===== config.mk =====
export PLATFORM = asap7
export DESIGN_NAME = fifo_drain
export DESIGN_NICKNAME = d
export VERILOG_FILES = /design/src/rtl/fifo_drain_pkg.sv /design/src/rtl/fifo_drain_skid.sv /design/src/rtl/fifo_drain.sv
export SDC_FILE = /design/constraint.sdc
export NUM_CORES = 1
export LEC_CHECK = 0
export BUFFER_PORTS_ARGS = -buffer_cell BUFx2_ASAP7_75t_R
export CORE_ASPECT_RATIO = 1.25
export CORE_UTILIZATION = 37
export CORNER = BC
export CTS_CLUSTER_DIAMETER = 15
export DETAILED_ROUTE_END_ITERATION = 10
export GPL_ROUTABILITY_DRIVEN = 0
export HOLD_SLACK_MARGIN = 6.0
export PLACE_DENSITY = 0.64
export SLEW_MARGIN = 0
export SYNTH_ARGS = -nofsm -noshare
export SYNTH_HDL_FRONTEND = slang
export SYNTH_SLANG_ARGS = --single-unit

===== constraint.sdc =====
# times in ps, capacitances in fF
create_clock -name clk -period 190 [get_ports clk]
set_input_delay 9.5 -clock clk [delete_from_list [all_inputs] [get_ports clk]]
set_output_delay 9.5 -clock clk [all_outputs]
set_load 1 [all_outputs]

===== src/rtl/fifo_drain_pkg.sv =====
`default_nettype none
// ============================================================================
// Module      : fifo_drain_pkg
// Description : Shared types and constants for the fifo_drain burst reader:
//               FSM state encoding, skid-buffer geometry and default
//               parameter values.
// Revision    : 1.0 - initial release
// ============================================================================
package fifo_drain_pkg;

  localparam int DEF_DATA_WIDTH = 16;
  localparam int DEF_BURST_LEN  = 4;

  // The skid depth must stay a power of two: the buffer pointers wrap
  // naturally at their bit width.
  localparam int SKID_DEPTH = 4;
  localparam int PTR_W      = $clog2(SKID_DEPTH);
  localparam int OCC_W      = $clog2(SKID_DEPTH + 1);

  typedef enum logic [1:0] {
    IDLE  = 2'd0,
    BURST = 2'd1,
    DRAIN = 2'd2
  } state_t;

endpackage
`default_nettype wire


===== src/rtl/fifo_drain_skid.sv =====
`default_nettype none
// ============================================================================
// Module      : fifo_drain_skid
// Description : 4-entry in-order skid buffer holding {data, last} words
//               between the FIFO read port and the downstream handshake.
// Ports       : clk, reset_n          - clock, async active-low reset
//               push, push_data/last  - write one entry (caller ensures room)
//               pop                   - drop head entry (caller ensures data)
//               head_data, head_last  - current head entry
//               occupancy             - number of valid entries (0..4)
// Revision    : 1.0 - initial release
// ============================================================================
module fifo_drain_skid
  import fifo_drain_pkg::*;
#(
  parameter int DATA_WIDTH = DEF_DATA_WIDTH
) (
  input  logic                  clk,
  input  logic                  reset_n,
  input  logic                  push,
  input  logic [DATA_WIDTH-1:0] push_data,
  input  logic                  push_last,
  input  logic                  pop,
  output logic [DATA_WIDTH-1:0] head_data,
  output logic                  head_last,
  output logic [OCC_W-1:0]      occupancy
);

  logic [DATA_WIDTH-1:0] mem_data [SKID_DEPTH];
  logic [SKID_DEPTH-1:0] mem_last;
  logic [PTR_W-1:0]      wr_ptr;
  logic [PTR_W-1:0]      rd_ptr;

  // Storage is reset too so the downstream data/last outputs read zero
  // straight out of reset.
  always_ff @(posedge clk or negedge reset_n) begin
    if (!reset_n) begin
      wr_ptr    <= '0;
      rd_ptr    <= '0;
      occupancy <= '0;
      mem_last  <= '0;
      for (int i = 0; i < SKID_DEPTH; i++) begin
        mem_data[i] <= '0;
      end
    end else begin
      if (push) begin
        mem_data[wr_ptr] <= push_data;
        mem_last[wr_ptr] <= push_last;
        wr_ptr           <= wr_ptr + PTR_W'(1);
      end
      if (pop) begin
        rd_ptr <= rd_ptr + PTR_W'(1);
      end
      case ({push, pop})
        2'b10:   occupancy <= occupancy + OCC_W'(1);
        2'b01:   occupancy <= occupancy - OCC_W'(1);
        default: occupancy <= occupancy;
      endcase
    end
  end

  assign head_data = mem_data[rd_ptr];
  assign head_last = mem_last[rd_ptr];

endmodule
`default_nettype wire


===== src/rtl/fifo_drain.sv =====
`default_nettype none
// ============================================================================
// Module      : fifo_drain
// Description : Pulls bursts of up to BURST_LEN words from an upstream FIFO
//               and presents them on a valid/ready stream with m_last
//               marking the end of each burst. Reads are buffered in a
//               4-entry skid so downstream back-pressure never drops words.
// Ports       : clk, reset_n                 - clock, async active-low reset
//               fifo_read_en, fifo_data_out  - FIFO read strobe / data (1-cycle
//                                              read latency)
//               fifo_empty, fifo_almost_empty- FIFO status flags
//               flush                        - drain even when almost empty
//               m_data, m_valid, m_ready,
//               m_last                       - downstream stream
//               busy                         - FSM not IDLE
//               word_count                   - accepted-transfer counter,
//                                              present only when the macro
//                                              FIFO_DRAIN_CNT_EN is defined
// Revision    : 1.0 - initial release
// ============================================================================
module fifo_drain
  import fifo_drain_pkg::*;
#(
  parameter int DATA_WIDTH = DEF_DATA_WIDTH,
  parameter int BURST_LEN  = DEF_BURST_LEN
) (
  input  logic                  clk,
  input  logic                  reset_n,
  output logic                  fifo_read_en,
  input  logic [DATA_WIDTH-1:0] fifo_data_out,
  input  logic                  fifo_empty,
  input  logic                  fifo_almost_empty,
  input  logic                  flush,
  output logic [DATA_WIDTH-1:0] m_data,
  output logic                  m_valid,
  input  logic                  m_ready,
  output logic                  m_last,
  output logic                  busy
`ifdef FIFO_DRAIN_CNT_EN
  ,
  output logic [15:0]           word_count
`endif
);

  localparam int SUM_W = OCC_W + 1;

  state_t           state;
  logic [7:0]       issued;     // reads strobed in the current burst
  logic [7:0]       captured;   // words captured in the current burst
  logic             in_flight;  // a read was strobed last cycle
  logic [OCC_W-1:0] occupancy;
  logic [SUM_W-1:0] committed;
  logic             pop;
  logic             cap_last;

  assign pop       = m_valid && m_ready;
  assign committed = SUM_W'(occupancy) + SUM_W'(in_flight);

  // A word is the burst's last if it completes BURST_LEN, or the FIFO has
  // run dry by the time it lands.
  assign cap_last  = (captured == 8'(BURST_LEN - 1)) || fifo_empty;

  // Combinational so it can never be high in a cycle where fifo_empty is.
  // No separate "last seen" flag is needed: capturing the last word moves
  // the FSM out of BURST in the same edge.
  assign fifo_read_en = (state == BURST) && !fifo_empty &&
                        (issued < 8'(BURST_LEN)) &&
                        (committed < SUM_W'(SKID_DEPTH));

  assign busy    = (state != IDLE);
  assign m_valid = (occupancy != '0);

  always_ff @(posedge clk or negedge reset_n) begin
    if (!reset_n) begin
      state     <= IDLE;
      issued    <= '0;
      captured  <= '0;
      in_flight <= 1'b0;
    end else begin
      in_flight <= fifo_read_en;
      case (state)
        IDLE: begin
          issued   <= '0;
          captured <= '0;
          if (!fifo_empty && (!fifo_almost_empty || flush)) begin
            state <= BURST;
          end
        end
        BURST: begin
          if (fifo_read_en) begin
            issued <= issued + 8'd1;
          end
          if (in_flight) begin
            captured <= captured + 8'd1;
            if (cap_last) begin
              state <= DRAIN;
            end
          end
        end
        DRAIN: begin
          if ((occupancy == '0) || ((occupancy == OCC_W'(1)) && pop)) begin
            state <= IDLE;
          end
        end
        default: state <= IDLE;
      endcase
    end
  end

  fifo_drain_skid #(
    .DATA_WIDTH (DATA_WIDTH)
  ) u_skid (
    .clk       (clk),
    .reset_n   (reset_n),
    .push      (in_flight),
    .push_data (fifo_data_out),
    .push_last (cap_last),
    .pop       (pop),
    .head_data (m_data),
    .head_last (m_last),
    .occupancy (occupancy)
  );

`ifdef FIFO_DRAIN_CNT_EN
  always_ff @(posedge clk or negedge reset_n) begin
    if (!reset_n) begin
      word_count <= '0;
    end else if (pop) begin
      word_count <= word_count + 16'd1;
    end
  end
`endif

endmodule
`default_nettype wire


===== asap7_excerpts/config.mk =====
# From asap7/config.mk (excerpt)
# The design's config.mk overrides what is set with ?=.
export DONT_USE_CELLS          = *x1p*_ASAP7* *xp*_ASAP7*
export DONT_USE_CELLS          += SDF* ICG*
export IO_PLACER_H             ?= M4
export IO_PLACER_V             ?= M5
export PLACE_DENSITY ?= 0.60
export MIN_ROUTING_LAYER       ?= M2
export MIN_CLK_ROUTING_LAYER   ?= M4
export MAX_ROUTING_LAYER       ?= M7

===== asap7_excerpts/tech.lef =====
# From asap7/lef/asap7_tech_1x_201209.lef (excerpt)
LAYER M2
  TYPE ROUTING ;
  DIRECTION HORIZONTAL ;
  WIDTH 0.018 ;
  PITCH 0.045 0.036 ;
END M2
LAYER M3
  TYPE ROUTING ;
  DIRECTION VERTICAL ;
  PITCH 0.036 ;
  WIDTH 0.018 ;
END M3
LAYER M4
  TYPE ROUTING ;
  DIRECTION HORIZONTAL ;
  PITCH 0.048 ;
  WIDTH 0.024 ;
END M4
LAYER M5
  TYPE ROUTING ;
  DIRECTION VERTICAL ;
  PITCH 0.048 ;
  WIDTH 0.024 ;
END M5
LAYER M6
  TYPE ROUTING ;
  DIRECTION HORIZONTAL ;
  PITCH 0.064 ;
  WIDTH 0.032 ;
END M6
LAYER M7
  TYPE ROUTING ;
  DIRECTION VERTICAL ;
  PITCH 0.064 ;
  WIDTH 0.032 ;
  TYPE ROUTING ;
  DIRECTION VERTICAL ;
END M7
# From asap7/lef/asap7sc7p5t_28_R_1x_220121a.lef (excerpt)
SITE asap7sc7p5t
  CLASS CORE ;
  SIZE 0.054 BY 0.270 ;
END asap7sc7p5t

===== asap7_excerpts/setRC.tcl =====
# From asap7/setRC.tcl (excerpt)
# Resistance in kohm and capacitance in fF, per um of wire. Final timing uses extracted values instead.
set_layer_rc -layer M2 -resistance 4.62311E-02 -capacitance 1.84542E-01
set_layer_rc -layer M3 -resistance 3.63251E-02 -capacitance 1.53955E-01
set_layer_rc -layer M4 -resistance 2.03083E-02 -capacitance 1.89434E-01
set_layer_rc -layer M5 -resistance 1.93005E-02 -capacitance 1.71593E-01
set_layer_rc -layer M6 -resistance 1.18619E-02 -capacitance 1.76146E-01
set_layer_rc -layer M7 -resistance 1.25311E-02 -capacitance 1.47030E-01
set_wire_rc -signal -resistance 3.23151E-02 -capacitance 1.73323E-01
set_wire_rc -clock -resistance 5.13971E-02 -capacitance 1.44549E-01

===== asap7_excerpts/cells.lib =====
/* An excerpt, not the whole library; the values are those that the flow read. Cells: for some kinds
   of gate, the type with the most total area after synthesis (run 1). Some cells of the worst setup
   path after synthesis (run 1) are included. Delay tables are given for some arcs of that path. The
   other tables are samples, cut to their first index points. Units and nominal conditions, the same
   in each file, are given once. Other cells, attributes and tables are omitted. */
/* asap7/lib/NLDM/asap7sc7p5t_INVBUF_RVT_FF_nldm_220122.lib.gz */
library (asap7sc7p5t_INVBUF_RVT_FF_nldm_211120) {
  delay_model : table_lookup;
  capacitive_load_unit (1,ff);
  leakage_power_unit : "1pW";
  time_unit : "1ps";
  voltage_unit : "1V";
  input_threshold_pct_fall : 50;
  input_threshold_pct_rise : 50;
  nom_temperature : 0;
  nom_voltage : 0.77;
  output_threshold_pct_fall : 50;
  output_threshold_pct_rise : 50;
  slew_lower_threshold_pct_fall : 10;
  slew_lower_threshold_pct_rise : 10;
  slew_upper_threshold_pct_fall : 90;
  slew_upper_threshold_pct_rise : 90;
  operating_conditions (PVT_0P77V_0C) {
    process : 1;
    temperature : 0;
    voltage : 0.77;
  }
  lu_table_template (delay_template_7x7_x1) {
    variable_1 : input_net_transition;
    variable_2 : total_output_net_capacitance;
  }
  cell (BUFx3_ASAP7_75t_R) {
    area : 0.08748;
    pin (Y) {
      direction : output;
      function : "A";
      timing () {
        related_pin : "A";
        timing_sense : positive_unate;
        timing_type : combinational;
        cell_fall (delay_template_7x7_x1) {
          index_1 ("5, 10, 20, 40, 80, 160, 320");
          index_2 ("1.44, 2.88, 5.76, 11.52, 23.04, 46.08, 92.16");
          values ( \
            "12.1753, 13.7857, 16.5021, 21.2998, 30.376, 48.2728, 83.9723", \
            "13.7892, 15.4008, 18.1104, 22.91, 31.9999, 49.9048, 85.5989", \
            "16.8735, 18.4813, 21.196, 26.0084, 35.091, 52.977, 88.6855", \
            "21.4569, 23.1935, 26.0286, 30.9357, 40.0614, 57.9568, 93.6266", \
            "27.9178, 29.7985, 32.795, 37.8172, 47.0131, 64.9496, 100.498", \
            "36.7644, 38.8452, 42.1467, 47.4446, 56.6964, 74.5096, 110.114", \
            "49.6091, 51.953, 55.6697, 61.3955, 71.0156, 88.8578, 124.479" \
          );
        }
      }
    }
    pin (A) {
      direction : input;
      capacitance : 0.693513;
    }
  }
}
/* asap7/lib/NLDM/asap7sc7p5t_SIMPLE_RVT_FF_nldm_211120.lib.gz */
library (asap7sc7p5t_SIMPLE_RVT_FF_nldm_250407) {
  lu_table_template (delay_template_7x7) {
    variable_1 : input_net_transition;
    variable_2 : total_output_net_capacitance;
  }
  power_lut_template (power_template_7x7) {
    variable_1 : input_transition_time;
    variable_2 : total_output_net_capacitance;
  }
  cell (NAND2x1_ASAP7_75t_R) {
    area : 0.08748;
    cell_leakage_power : 73.0228;
    leakage_power () {
      value : 73.0228;
    }
    pin (Y) {
      direction : output;
      function : "(!A) + (!B)";
      timing () {
        related_pin : "B";
        timing_sense : negative_unate;
        timing_type : combinational;
        cell_rise (delay_template_7x7) {
          index_1 ("5, 10, 20, 40, 80, 160, 320");
          index_2 ("0.72, 1.44, 2.88, 5.76, 11.52, 23.04, 46.08");
          values ( \
            "6.22961, 8.31209, 12.2772, 19.9626, 35.14, 65.3641, 125.764", \
            "7.80387, 9.91639, 13.8902, 21.6295, 36.8554, 67.1283, 127.512", \
            "10.0462, 12.84, 17.2648, 25.0184, 40.2995, 70.6058, 131.058", \
            "13.3297, 16.99, 22.7989, 31.8865, 47.2529, 77.6117, 138.115", \
            "18.2496, 23.0692, 30.6842, 42.7136, 61.0688, 91.7357, 152.261", \
            "25.8527, 32.0535, 42.1948, 58.0262, 82.2779, 119.461, 180.477", \
            "38.1517, 46.3585, 59.5284, 80.5217, 112.785, 161.697, 236.168" \
          );
        }
      }
      internal_power () {
        related_pin : "B";
        rise_power (power_template_7x7) {
          index_1 ("5, 10");
          index_2 ("0.72, 1.44, 2.88");
          values ( \
            "0.258992, 0.283162, 0.305277", \
            "0.236216, 0.257186, 0.281577" \
          );
        }
      }
    }
    pin (A) {
      direction : input;
      capacitance : 1.07898;
    }
    pin (B) {
      direction : input;
      capacitance : 1.08055;
    }
  }
  cell (NOR2x1_ASAP7_75t_R) {
    area : 0.08748;
    cell_leakage_power : 45.8729;
    leakage_power () {
      value : 45.8729;
    }
    pin (Y) {
      direction : output;
      function : "(!A * !B)";
    }
    pin (A) {
      direction : input;
      capacitance : 1.08944;
    }
    pin (B) {
      direction : input;
      capacitance : 1.10419;
    }
  }
  cell (OR3x1_ASAP7_75t_R) {
    area : 0.08748;
    pin (Y) {
      direction : output;
      function : "(A) + (B) + (C)";
      timing () {
        related_pin : "A";
        timing_sense : positive_unate;
        timing_type : combinational;
        cell_fall (delay_template_7x7) {
          index_1 ("5, 10, 20, 40, 80, 160, 320");
          index_2 ("0.72, 1.44, 2.88, 5.76, 11.52, 23.04, 46.08");
          values ( \
            "17.9991, 20.5635, 24.8166, 32.2026, 45.8747, 72.5993, 125.823", \
            "19.2306, 21.7854, 26.045, 33.4353, 47.1098, 73.841, 127.065", \
            "22.079, 24.6317, 28.8915, 36.2849, 49.9621, 76.7037, 129.928", \
            "26.5332, 29.1725, 33.542, 41.0852, 54.8386, 81.5859, 134.822", \
            "33.1559, 35.8486, 40.2492, 47.8224, 61.7935, 88.764, 142.04", \
            "43.2044, 46.103, 50.6897, 58.3465, 72.2511, 99.2284, 152.798", \
            "59.3552, 62.4705, 67.4788, 75.4555, 89.3861, 116.242, 169.615" \
          );
        }
      }
    }
    pin (A) {
      direction : input;
      capacitance : 0.653695;
    }
    pin (B) {
      direction : input;
      capacitance : 0.613187;
    }
    pin (C) {
      direction : input;
      capacitance : 0.646268;
    }
  }
}
/* asap7/lib/NLDM/asap7sc7p5t_SEQ_RVT_FF_nldm_220123.lib */
library (asap7sc7p5t_SEQ_RVT_FF_nldm_220123) {
  power_lut_template (passive_power_template_7x1) {
    variable_1 : input_transition_time;
  }
  cell (DFFASRHQNx1_ASAP7_75t_R) {
    area : 0.37908;
    leakage_power () {
      value : 190.671;
    }
    pin (QN) {
      direction : output;
      function : "IQN";
    }
    pin (CLK) {
      direction : input;
      capacitance : 0.503152;
      internal_power () {
        when : "(!D * !RESETN * !SETN * !QN)";
        rise_power (passive_power_template_7x1) {
          index_1 ("5, 10");
          values ( \
            "0.3345, 0.32966" \
          );
        }
      }
    }
    pin (D) {
      direction : input;
      capacitance : 0.623429;
    }
    pin (RESETN) {
      direction : input;
      capacitance : 0.802909;
    }
    pin (SETN) {
      direction : input;
      capacitance : 1.16446;
    }
    ff (IQN,IQNN) {
      clear : "!SETN";
      clocked_on : "CLK";
      next_state : "!D";
      preset : "!RESETN";
    }
  }
}

Cells and area after synthesis (run 1), for the excerpt's cell types.
Cells by type: DFFASRHQNx1 (number 94, total area 35.634 um^2); NAND2x1 (number 57, total area 4.986 um^2); NOR2x1 (number 56, total area 4.899 um^2); BUFx3 (number 9, total area 0.787 um^2); OR3x1 (number 9, total area 0.787 um^2); types not in the excerpt (32) (number 269, total area 25.457 um^2); all cells (number 494, total area 72.550 um^2).

Slew, load and delay along the worst setup path after synthesis (run 1). No wires, ideal clock.

Path type: register to register. Clock arrival at the launching flip-flop: 0.0 ps.

Arc by arc: DFFASRHQNx1 (pins CLK->QN, edge in and out rise->rise, input slew 0.0 ps, load capacitance 3.57 fF, cell delay 47.1 ps, arrival at the output 47.1 ps); INVx1 (pins A->Y, edge in and out rise->fall, input slew 31.3 ps, load capacitance 2.57 fF, cell delay 15.7 ps, arrival at the output 62.8 ps); OR3x1 (pins A->Y, edge in and out fall->fall, input slew 19.6 ps, load capacitance 0.69 fF, cell delay 21.9 ps, arrival at the output 84.7 ps); BUFx3 (pins A->Y, edge in and out fall->fall, input slew 8.7 ps, load capacitance 7.43 fF, cell delay 19.1 ps, arrival at the output 103.8 ps); BUFx4f (pins A->Y, edge in and out fall->fall, input slew 15.4 ps, load capacitance 7.78 fF, cell delay 19.7 ps, arrival at the output 123.4 ps); NAND2x1 (pins B->Y, edge in and out fall->rise, input slew 13.1 ps, load capacitance 0.64 fF, cell delay 8.2 ps, arrival at the output 131.7 ps); OA21x2 (pins B->Y, edge in and out rise->rise, input slew 13.0 ps, load capacitance 0.62 fF, cell delay 16.2 ps, arrival at the output 147.9 ps).

Arrival: 147.9 ps. Required time: 175.4 ps. Setup slack: 27.5 ps.

==> results of run 1 <==
==> power groups by stage <==
stage                     combinational, mW  clock [mW]  sequential (mW)
final                                  2.21       0.455             1.39
after global placement                 1.89           0             1.42
after detailed placement               1.91           0             1.43
after global routing                   2.31       0.482             1.41
after CTS                              2.18       0.462             1.39
after floorplan                        1.68           0             1.39
==> cells by family (layout without fill, tap and decap cells) <==
kind of cell    after synthesis  count (layout)  share of synthesized area [%]
other cells                   1              94                         0.0603
buf+inv                      89             219                           8.72
flops                        94              94                           49.1
xor+xnor                      6               6                           1.37
simple gates                154             154                           19.1
compound gates              150             150                           21.6
==> per-stage QoR <==
stage | setup TNS, ps | area (sq um) | total power [mW] | std cells | worst slack [ps]
final | -274 | 90.5 | 4.06 | 831 | -17.3
after global routing | -402 | 90.5 | 4.21 | 831 | -24.9
after CTS | -274 | 90.2 | 4.03 | 831 | -17.8
after detailed placement | 0 | 81.1 | 3.34 | 726 | 18.7
after global placement | 0 | 81.1 | 3.31 | 726 | 18.9
after floorplan | 0 | 76.6 | 3.07 | 587 | 27.5
==> worst max path at each step <==
stage / from / to / slack (ps) / cells past startpoint
6_report: u_skid.rd_ptr[1]$_DFFE_PN0P_ / m_data[0] / -17 / 6
5_1_grt: u_skid.rd_ptr[1]$_DFFE_PN0P_ / m_data[1] / -25 / 6
4_1_cts: u_skid.rd_ptr[1]$_DFFE_PN0P_ / m_last / -18 / 5
3_5_place_dp: in_flight$_DFF_PN0_ / u_skid.mem_data[35]$_DFFE_PN0P_ / 19 / 5
3_3_place_gp: state[0]$_DFFE_PN0P_ / captured[3]$_DFFE_PN0P_ / 19 / 4
2_1_floorplan: u_skid.wr_ptr[0]$_DFFE_PN0P_ / u_skid.mem_data[28]$_DFFE_PN0P_ / 27 / 6
==> registers in the layout, summed over array words and instances, names as in the netlist <==
register / cells
u_skid.mem_data: 64
captured: 8
issued: 8
u_skid.mem_last: 4
u_skid.occupancy: 3
state: 2
u_skid.rd_ptr: 2
u_skid.wr_ptr: 2
in_flight: 1
==> final cells by class <==
type,count,area (sq um)
Fill cell,983,101
Sequential cell,94,35.6
Multi-Input combinational cell,310,30.6
Timing Repair Buffer,147,12.5
Tie cell,94,4.11
Tap cell,114,3.32
Inverter,56,2.61
Clock buffer,12,1.40
Clock inverter,4,0.350
==> metal layers <==
metal	vias up	track usage, %	wire, um
M5	0	2.30	35
M3	269	15.1	743
M4	34	1.30	105
M2	2910	15.7	542
M1	1965	-	-
M7	-	0	0
M6	0	0	0
==> repair_timing <==
action,CTS,global route
hold buffers,78,0
hold endpoints to repair,94,0
pin swaps,2,1
cloned,4,0
gates resized for setup,20,16
setup buffers,7,0
setup endpoints to repair,18,34
==> worst max-delay path: cells and delay by family, from the launching register on <==
kind	cells	cell delay [ps]
flip-flops	1	48
buffers and inverters	3	48
AO/OA/AOI/OAI	2	43
AND/OR/NAND/NOR	1	7
==> placed cells by master, fill, tap and decap left out, drive strengths merged <==
master / instances
OA21: 41
BUF: 159
AO32: 2
INV: 60
OA211: 19
OR3: 9
AND2: 9
OAI21: 5
AOI21: 1
AND3: 8
AND4: 7
OR5: 3
XOR2: 1
TIEHI: 94
OA31: 2
AO21: 75
AND5: 1
OR4: 4
DFFASRHQN: 94
NOR2: 56
NAND2: 57
AOI211: 2
AO31: 1
AO211: 1
AO22: 1
XNOR2: 5
==> flow_metrics.env, run 1 <==
export IMPL_status="complete, but fails checks"
export IMPL_violations="setup timing"
export IMPL_dieWidth_um=14.5
export IMPL_clk_latency_ps=49
export IMPL_cts_tree="built"
export IMPL_rsz0062_at_grt="true"
export IMPL_synth_ff_type="DFFASRHQNx1"
export IMPL_powerDensity_nw_per_um2=44800
export IMPL_setup_viol=18
export IMPL_seq_area_frac_synth_pct=49.1
export IMPL_p_int_mw=2.59
export IMPL_cp_start_kind="register"
export IMPL_critPathKind="reg2out"
export IMPL_crit_fanout=10
export IMPL_finalHoldViolations=0
export IMPL_cts_inserted_buffers=9
export IMPL_initial_core_util_pct=37.8
export IMPL_cpPeakStageDelay_ps=48
export IMPL_grt_ovfl_total=0
export IMPL_core_area_sq_um=192
export IMPL_avgSynthCellArea_sq_um=0.147
export IMPL_hold_start="fifo_empty"
export IMPL_switching_power_mw=1.47
export IMPL_grt_pass1_wl_mm=2.33
export IMPL_drt_iter0_markers=86
export IMPL_worstReg2RegStart="in_flight$_DFF_PN0_"
export IMPL_n_antenna_cell=0
export IMPL_synth_seq_cells=94
export IMPL_crit_path_end_kind="output port"
export IMPL_clockBufferDepth=2
export IMPL_cap_violations=0
export IMPL_slew_violations=0
export IMPL_drtPass1Iterations=4
export IMPL_irDropWorstVdd_mv=7.80
export IMPL_max_freq_mhz=4820
export IMPL_regToRegSetupSlack_ps=5
export IMPL_combPwrFrac_pct=54.4
export IMPL_wirelength_mm=1.43
export IMPL_hold_slack_ps=9.16
export IMPL_pwr_share_seq_pct=34.3
export IMPL_wl_per_cell_um=1.72
export IMPL_htreeDepth=3
export IMPL_p_clk_share_pct=11.2
export IMPL_yosys_top_cells_count="DFFASRHQNx1, NAND2x1, NOR2x1, INVx1, AO21x1"
export IMPL_hp_class="in2reg"
export IMPL_crit_arrival_ps=198
export IMPL_synthesis_area_sq_um=72.6
export IMPL_num_vias=5178
export IMPL_fp_row_count=57
export IMPL_hold_depth=5
export IMPL_async_flop_share_pct=100
export IMPL_dieArea_sq_um=256
export IMPL_relSlewSlack_pct=77.2
export IMPL_cp_cell_sequence="BUFx3 -> BUFx12f -> NAND2x1 -> OA211x2 -> AO21x1 -> BUFx3"
export IMPL_fp_dieH_um=17.7
export IMPL_fin_skew_ps=3.27
export IMPL_io_pins=42
export IMPL_drc=0
export IMPL_utilization_pct=47.2
export IMPL_synth_distinct_cells=37
export IMPL_yosysMostFrequentCell="DFFASRHQNx1"
export IMPL_critPathRequiredTime_ps=181
export IMPL_post_dp_hpwl_um=858
export IMPL_worst_pin_slew_ps=73.0
export IMPL_worstReg2RegEnd="u_skid.mem_data[18]$_DFFE_PN0P_"
export IMPL_setup_ws_ps=-17.3
export IMPL_drive_above_1_share_pct=38.1
export IMPL_holdPathEnd="issued[2]$_DFFE_PN0P_"
export IMPL_fin_crit_sh_pct=109
export IMPL_yosys_warnings=1
export IMPL_yosysTopAreaCell="DFFASRHQNx1"
export IMPL_area_delta_synth_final_pct=24.8
export IMPL_cts_sinks=94
export IMPL_io_buffers=41
export IMPL_ys_top_cells_by_area="DFFASRHQNx1, NAND2x1, NOR2x1, AO21x1, OA21x2"
export IMPL_reg2regPathDepth=6
export IMPL_power_switching_share_pct=36.2
export IMPL_postRouteAntennaNets=0
export IMPL_fin_nets=734
export IMPL_clkTransAtPathRegs_ps=21
export IMPL_root_buffer="BUFx4"
export IMPL_crit_slowest_cell="DFFASRHQNx1"
export IMPL_crit_path_frequent_cell="BUFx3"
export IMPL_syn_inst=494
export IMPL_avgViaCountPerCell=6.23
export IMPL_grtUsageTotal_pct=7.06
export IMPL_p_leak_nw=43.3
export IMPL_fin_crit_ps=207
export IMPL_grt_max_degree=36
export IMPL_grt_pass1_vias=4937
export IMPL_synth_top_area_share_pct=49.1
Note: power is estimated with default switching activity, not from simulation.
==> inputs of run 2 (changes only) <==
==> constraint.sdc (replaced) <==
# times in ps, capacitances in fF
create_clock -name clk -period 190 [get_ports clk]
set_input_delay 9.5 -clock clk [delete_from_list [all_inputs] [get_ports clk]]
set_output_delay 9.5 -clock clk [all_outputs]
set_load 5 [all_outputs]
==> flow_metrics.env, run 2 (synthesized netlist as in run 1, its figures left out) <==
export IMPL_initial_core_util_pct=37.8
export IMPL_clkTransAtPathRegs_ps=22
export IMPL_grt_pass1_wl_mm=2.37
export IMPL_rsz0062_at_grt="true"
export IMPL_cts_tree="built"
export IMPL_crit_arrival_ps=204
export IMPL_fin_crit_ps=214
export IMPL_wirelength_mm=1.47
export IMPL_cts_inserted_buffers=9
export IMPL_hold_slack_ps=8.59
export IMPL_finalHoldViolations=0
export IMPL_powerDensity_nw_per_um2=47300
export IMPL_status="complete, but fails checks"
export IMPL_clk_latency_ps=50
export IMPL_setup_ws_ps=-23.7
export IMPL_avgViaCountPerCell=6.25
export IMPL_drive_above_1_share_pct=38.1
export IMPL_fin_crit_sh_pct=112
export IMPL_cp_start_kind="register"
export IMPL_hp_class="in2reg"
export IMPL_critPathRequiredTime_ps=181
export IMPL_violations="setup timing"
export IMPL_fin_nets=733
export IMPL_crit_path_end_kind="output port"
export IMPL_cpPeakStageDelay_ps=48
export IMPL_p_leak_nw=43.7
export IMPL_dr_wl_m3_um=786
export IMPL_crit_fanout=7
export IMPL_final_cell_area_sq_um=91.3
export IMPL_grtUsageTotal_pct=7.24
export IMPL_crit_slowest_cell="DFFASRHQNx1"
export IMPL_cp_cell_sequence="BUFx6f -> BUFx12f -> NAND2x1 -> OA211x2 -> AO21x1 -> BUFx3"
export IMPL_fin_skew_ps=3.14
export IMPL_dieWidth_um=14.5
export IMPL_setup_viol=18
export IMPL_wl_m4_um=97
export IMPL_slew_violations=0
export IMPL_drt_iter0_markers=143
export IMPL_wl_m2_um=551
export IMPL_relSlewSlack_pct=72.9
export IMPL_grt_ovfl_total=0
export IMPL_largest_register_ffs=64
export IMPL_top_regs="u_skid.mem_data (64), captured (8), issued (8)"
export IMPL_regMostFlops="u_skid.mem_data"
export IMPL_fp_dieH_um=17.7
export IMPL_final_cell_mix="DFFASRHQNx1, TIEHIx1, BUFx2, NOR2x1, NAND2x1"
export IMPL_area_delta_synth_final_pct=25.8
export IMPL_wl_per_cell_um=1.77
export IMPL_critPathKind="reg2out"
export IMPL_fp_row_count=57
export IMPL_drtPass1Iterations=4
export IMPL_num_vias=5186
export IMPL_grt_max_degree=37
export IMPL_irDropWorstVdd_mv=8.82
export IMPL_dieArea_sq_um=256
export IMPL_io_pins=42
export IMPL_io_buffers=41
export IMPL_post_dp_hpwl_um=882
export IMPL_fillers=958
export IMPL_n_antenna_cell=0
export IMPL_postRouteAntennaNets=0
export IMPL_cts_sinks=94
export IMPL_core_area_sq_um=192
export IMPL_drc=0
export IMPL_post_dp_cell_area_sq_um=80.9
export IMPL_worst_pin_slew_ps=86.8
export IMPL_grt_pass1_vias=4956
export IMPL_clockBufferDepth=2
export IMPL_root_buffer="BUFx4"
export IMPL_cap_violations=0
export IMPL_max_freq_mhz=4680
export IMPL_htreeDepth=3
==> run 2: cell count changes in the layout (fill, tap and decap cells not counted), sizes merged <==
cell | previous run | this run
CKINVDC | 0 | 3
BUF | 159 | 155
==> run 2: timing repair <==
| item | in CTS | in global routing |
|---|---|---|
| resized for setup | 40 | 5 |
| pin swaps | 5 | 9 |
| hold buffers | 70 | 0 |
| hold endpoints to repair | 99 | 0 |
| endpoints found under the setup margin | 20 | 24 |
| gates cloned | 5 | 0 |
| setup buffers | 10 | 4 |
==> run 2: area by class of cell <==
class,count,area [sq um],area share (%)
Timing Repair Buffer,146,12.7,13.9
Inverter,56,2.60,2.84
Sequential cell,94,35.6,39.0
Tap cell,114,3.32,3.64
Clock buffer,9,0.919,1.01
Tie cell,94,4.11,4.50
Multi-Input combinational cell,310,30.7,33.6
Clock inverter,7,1.37,1.50
==> run 2: stage by stage <==
step	utilization, %	power (mW)	instances	worst slack, ps	setup TNS (ps)
after floorplan	-	3.28	587	27.5	0
after global placement	42.2	3.52	725	21.0	0
after detailed placement	42.2	3.55	725	18.6	0
after CTS	47.2	4.28	826	-21.9	-361
after global routing	47.6	4.46	830	-30.0	-498
final	47.6	4.32	830	-23.7	-369
==> run 2: worst paths after layout <==
path | startpoint | to | slack (ps) | cells after the start
worst min-delay path | fifo_empty | issued[2]$_DFFE_PN0P_ | 9 | 5
worst max register to register | in_flight$_DFF_PN0_ | u_skid.mem_data[53]$_DFFE_PN0P_ | 6 | 7
worst min register to register | issued[6]$_DFFE_PN0P_ | issued[6]$_DFFE_PN0P_ | 40 | 1
max in group asynchronous | reset_n | captured[2]$_DFFE_PN0P_ | 143 | 5
min in group asynchronous | reset_n | u_skid.mem_data[14]$_DFFE_PN0P_ | 11 | 5
worst max-delay path | u_skid.rd_ptr[1]$_DFFE_PN0P_ | m_data[14] | -24 | 6
==> run 2: routing by layer <==
layer | up-vias | part of all wire, % | global-route usage (%)
M1 | 1963 | - | -
M7 | - | 0 | 0
M5 | 0 | 2.2 | 2.17
M2 | 2942 | 38 | 15.7
M4 | 30 | 6.6 | 1.56
M3 | 251 | 54 | 15.8
M6 | 0 | 0 | 0
==> run 2: where the power goes <==
group	total (mW)	internal, mW	switching, mW
Combinational	2.48	1.31	1.17
Clock	0.445	0.147	0.297
Sequential	1.40	1.13	0.261
Total	4.32	2.59	1.73
==> run 2: worst max-delay path, delay by kind of cell (launching register included) <==
kind / cells / cell delay, ps
compound gates: 2 / 44
flops: 1 / 48
buf+inv: 3 / 52
simple gates: 1 / 6
==> inputs of run 3 (changes only) <==
--- a/config.mk
+++ b/config.mk
@@ -5,6 +5,7 @@
 export SDC_FILE = /design/constraint.sdc
 export NUM_CORES = 1
 export LEC_CHECK = 0
+export ABC_AREA = 1
 export BUFFER_PORTS_ARGS = -buffer_cell BUFx2_ASAP7_75t_R
 export CORE_ASPECT_RATIO = 1.25
 export CORE_UTILIZATION = 37
==> flow_metrics.env, run 3 <==
export IMPL_status="complete, but fails checks"
export IMPL_violations="setup timing"
export IMPL_core_area_sq_um=185
export IMPL_setup_viol=17
export IMPL_io_buffers=41
export IMPL_regMostFlops="u_skid.mem_data"
export IMPL_grt_ovfl_total=0
export IMPL_wl_per_cell_um=1.68
export IMPL_critPathKind="reg2out"
export IMPL_fillers=949
export IMPL_wirelength_mm=1.34
export IMPL_synthesis_area_sq_um=69.4
export IMPL_slew_violations=0
export IMPL_rsz0062_at_grt="true"
export IMPL_fin_crit_sh_pct=109
export IMPL_yosysMostFrequentCell="AO21x1"
export IMPL_fp_row_count=56
export IMPL_place_ws_ps=8.95
export IMPL_avgViaCountPerCell=5.99
export IMPL_dieWidth_um=14.2
export IMPL_htreeDepth=3
export IMPL_holdPathEnd="u_skid.rd_ptr[0]$_DFFE_PN0P_"
export IMPL_drtPass1Iterations=3
export IMPL_io_pins=42
export IMPL_synth_compound_area_share_pct=21.3
export IMPL_grt_max_degree=36
export IMPL_hp_class="in2reg"
export IMPL_worst_pin_slew_ps=76.1
export IMPL_synth_ff_type="DFFASRHQNx1"
export IMPL_fin_nets=702
export IMPL_cts_tree="built"
export IMPL_drt_iter0_markers=59
export IMPL_yosys_area_share_simple_pct=20.4
export IMPL_crit_arrival_ps=197
export IMPL_drc=0
export IMPL_p_clk_share_pct=10.9
export IMPL_synth_distinct_cells=31
export IMPL_switching_power_mw=1.70
export IMPL_yosysTopAreaCell="DFFASRHQNx1"
export IMPL_finalHoldViolations=0
export IMPL_synth_xor_area_share_pct=1.41
export IMPL_synth_fa_ha_area_share_pct=0
export IMPL_place_inst=696
export IMPL_irDropWorstVdd_mv=8.23
export IMPL_syn_inst=462
export IMPL_cts_inserted_buffers=9
export IMPL_synth_seq_cells=94
export IMPL_clockBufferDepth=2
export IMPL_cap_violations=0
export IMPL_initial_core_util_pct=37.6
export IMPL_yosys_warnings=1
export IMPL_top_regs="u_skid.mem_data (64), captured (8), issued (8)"
export IMPL_worstReg2RegEnd="u_skid.mem_data[36]$_DFFE_PN0P_"
export IMPL_synth_comb_area_leader="compound AO/OA/AOI/OAI gates"
export IMPL_grtUsageTotal_pct=6.96
export IMPL_postRouteAntennaNets=0
export IMPL_hold_start="m_ready"
export IMPL_cts_sinks=94
export IMPL_p_int_mw=2.39
export IMPL_clk_latency_ps=48
export IMPL_worstReg2RegStart="in_flight$_DFF_PN0_"
export IMPL_root_buffer="BUFx4"
export IMPL_crit_path_end_kind="output port"
export IMPL_n_antenna_cell=0
export IMPL_power_switching_share_pct=41.5
export IMPL_grt_pass1_vias=4723
export IMPL_fin_skew_ps=3.64
export IMPL_num_vias=4777
export IMPL_max_freq_mhz=4850
export IMPL_final_cell_mix="AO21x1, BUFx2, DFFASRHQNx1, TIEHIx1, NOR2x1"
export IMPL_avgSynthCellArea_sq_um=0.150
export IMPL_pwr_share_seq_pct=32.4
export IMPL_layout_commonest_cell="AO21x1"
export IMPL_cp_start_kind="register"
export IMPL_combPwrFrac_pct=56.8
export IMPL_fin_crit_ps=206
export IMPL_fp_dieH_um=17.3
export IMPL_hold_depth=4
export IMPL_reg2regPathDepth=6
export IMPL_dieArea_sq_um=247
export IMPL_area_delta_synth_final_pct=25.9
export IMPL_drive_above_1_share_pct=28.3
export IMPL_seq_area_frac_synth_pct=51.3
export IMPL_async_flop_share_pct=100
export IMPL_critPathRequiredTime_ps=181
export IMPL_post_dp_hpwl_um=835
export IMPL_yosys_top_cells_count="AO21x1, DFFASRHQNx1, NOR2x1, NAND2x1, INVx1"
export IMPL_largest_register_ffs=64
export IMPL_grt_pass1_wl_mm=2.22
export IMPL_ys_top_cells_by_area="DFFASRHQNx1, AO21x1, NOR2x1, NAND2x1, BUFx6f"
export IMPL_power_mw=4.09
export IMPL_relSlewSlack_pct=76.2
export IMPL_regToRegSetupSlack_ps=5
export IMPL_crit_fanout=35
export IMPL_fin_cells=797
export IMPL_synth_top_area_share_pct=51.3
export IMPL_setup_ws_ps=-16.3
export IMPL_clkTransAtPathRegs_ps=20
export IMPL_powerDensity_nw_per_um2=46800
export IMPL_p_leak_nw=39.7
run 3: changes by cell type in the layout (fill, tap and decap cells not counted), sizes merged, moves of 4 or more:
| cell | previous run | this run |
|---|---|---|
| OAI21 | 5 | 10 |
| INV | 60 | 28 |
| NAND2 | 57 | 36 |
| AO21 | 75 | 138 |
| AOI21 | 1 | 7 |
| OA21 | 41 | 4 |
| OR4 | 4 | 0 |
| AND4 | 7 | 1 |
| NAND3 | 0 | 4 |
| NOR2 | 56 | 88 |
| OR3 | 9 | 0 |
| OA211 | 19 | 1 |
run 3: worst max-delay path, stage by stage (launching register included):
cell	delay, ps
DFFASRHQNx1	51
BUFx10	29
AO21x1	19
AO21x1	17
NAND2x1	9
BUFx2	19
run 3: cell families after synthesis:
kind of cell / after synthesis
compound gates: 161
xor+xnor: 6
buf+inv: 51
flops: 94
other cells: 1
simple gates: 149
run 3: timing repair:
action	4_1_cts	5_1_grt
pin swaps	1	5
gates resized for setup	27	7
hold endpoints to repair	95	0
hold buffers	78	0
setup buffers	5	1
setup endpoints to repair	18	20
cloned	1	0
run 3: cell type report:
type                            instances  area [sq um]  area share [%]
Multi-Input combinational cell        316          30.1            34.4
Tie cell                               94          4.11            4.70
Clock inverter                          4         0.335           0.384
Clock buffer                           12          1.40            1.60
Inverter                               24          1.21            1.38
Tap cell                              112          3.27            3.74
Sequential cell                        94          35.6            40.8
Timing Repair Buffer                  141          11.4            13.0
run 3: worst max-delay path by stage:
| stage | startpoint | endpoint | slack (ps) | cells past startpoint |
|---|---|---|---|---|
| 4_1_cts | u_skid.rd_ptr[0]$_DFFE_PN0P_ | m_last | -19 | 5 |
| 2_1_floorplan | state[1]$_DFFE_PN0P_ | captured[7]$_DFFE_PN0P_ | 20 | 6 |
| 5_1_grt | u_skid.rd_ptr[1]$_DFFE_PN0P_ | m_data[9] | -24 | 5 |
| 3_5_place_dp | in_flight$_DFF_PN0_ | captured[7]$_DFFE_PN0P_ | 9 | 5 |
| 3_3_place_gp | in_flight$_DFF_PN0_ | captured[7]$_DFFE_PN0P_ | 11 | 5 |
| 6_report | u_skid.rd_ptr[1]$_DFFE_PN0P_ | m_data[9] | -16 | 5 |
run 3: metrics by stage:
stage	utilization [%]	hold WS [ps]	instance area, sq um	TNS (ps)
after detailed placement	42.6	25.1	78.6	0
after global placement	42.6	23.9	78.6	0
after CTS	47.2	8.00	87.1	-270
after global routing	47.4	7.32	87.4	-377
final	47.4	10.1	87.4	-249
after floorplan	-	-7.40	73.5	0
run 3: per-layer routing:
| metal | part of all wire (%) | vias to the layer above | track usage (%) | wire length [um] |
|---|---|---|---|---|
| M7 | 0 | - | 0 | 0 |
| M2 | 37 | 2679 | 14.9 | 488 |
| M4 | 7.0 | 33 | 1.59 | 93 |
| M6 | 0 | 0 | 0 | 0 |
| M3 | 54 | 210 | 15.3 | 725 |
| M5 | 2.1 | 0 | 1.96 | 28 |
| M1 | - | 1855 | - | - |
run 3: power groups by stage:
stage / sequential, mW / combinational (mW) / clock (mW)
5_1_grt: 1.34 / 2.42 / 0.471
4_1_cts: 1.32 / 2.30 / 0.451
3_5_place_dp: 1.35 / 2.06 / 0
3_3_place_gp: 1.35 / 2.05 / 0
6_report: 1.32 / 2.32 / 0.444
2_1_floorplan: 1.31 / 1.79 / 0
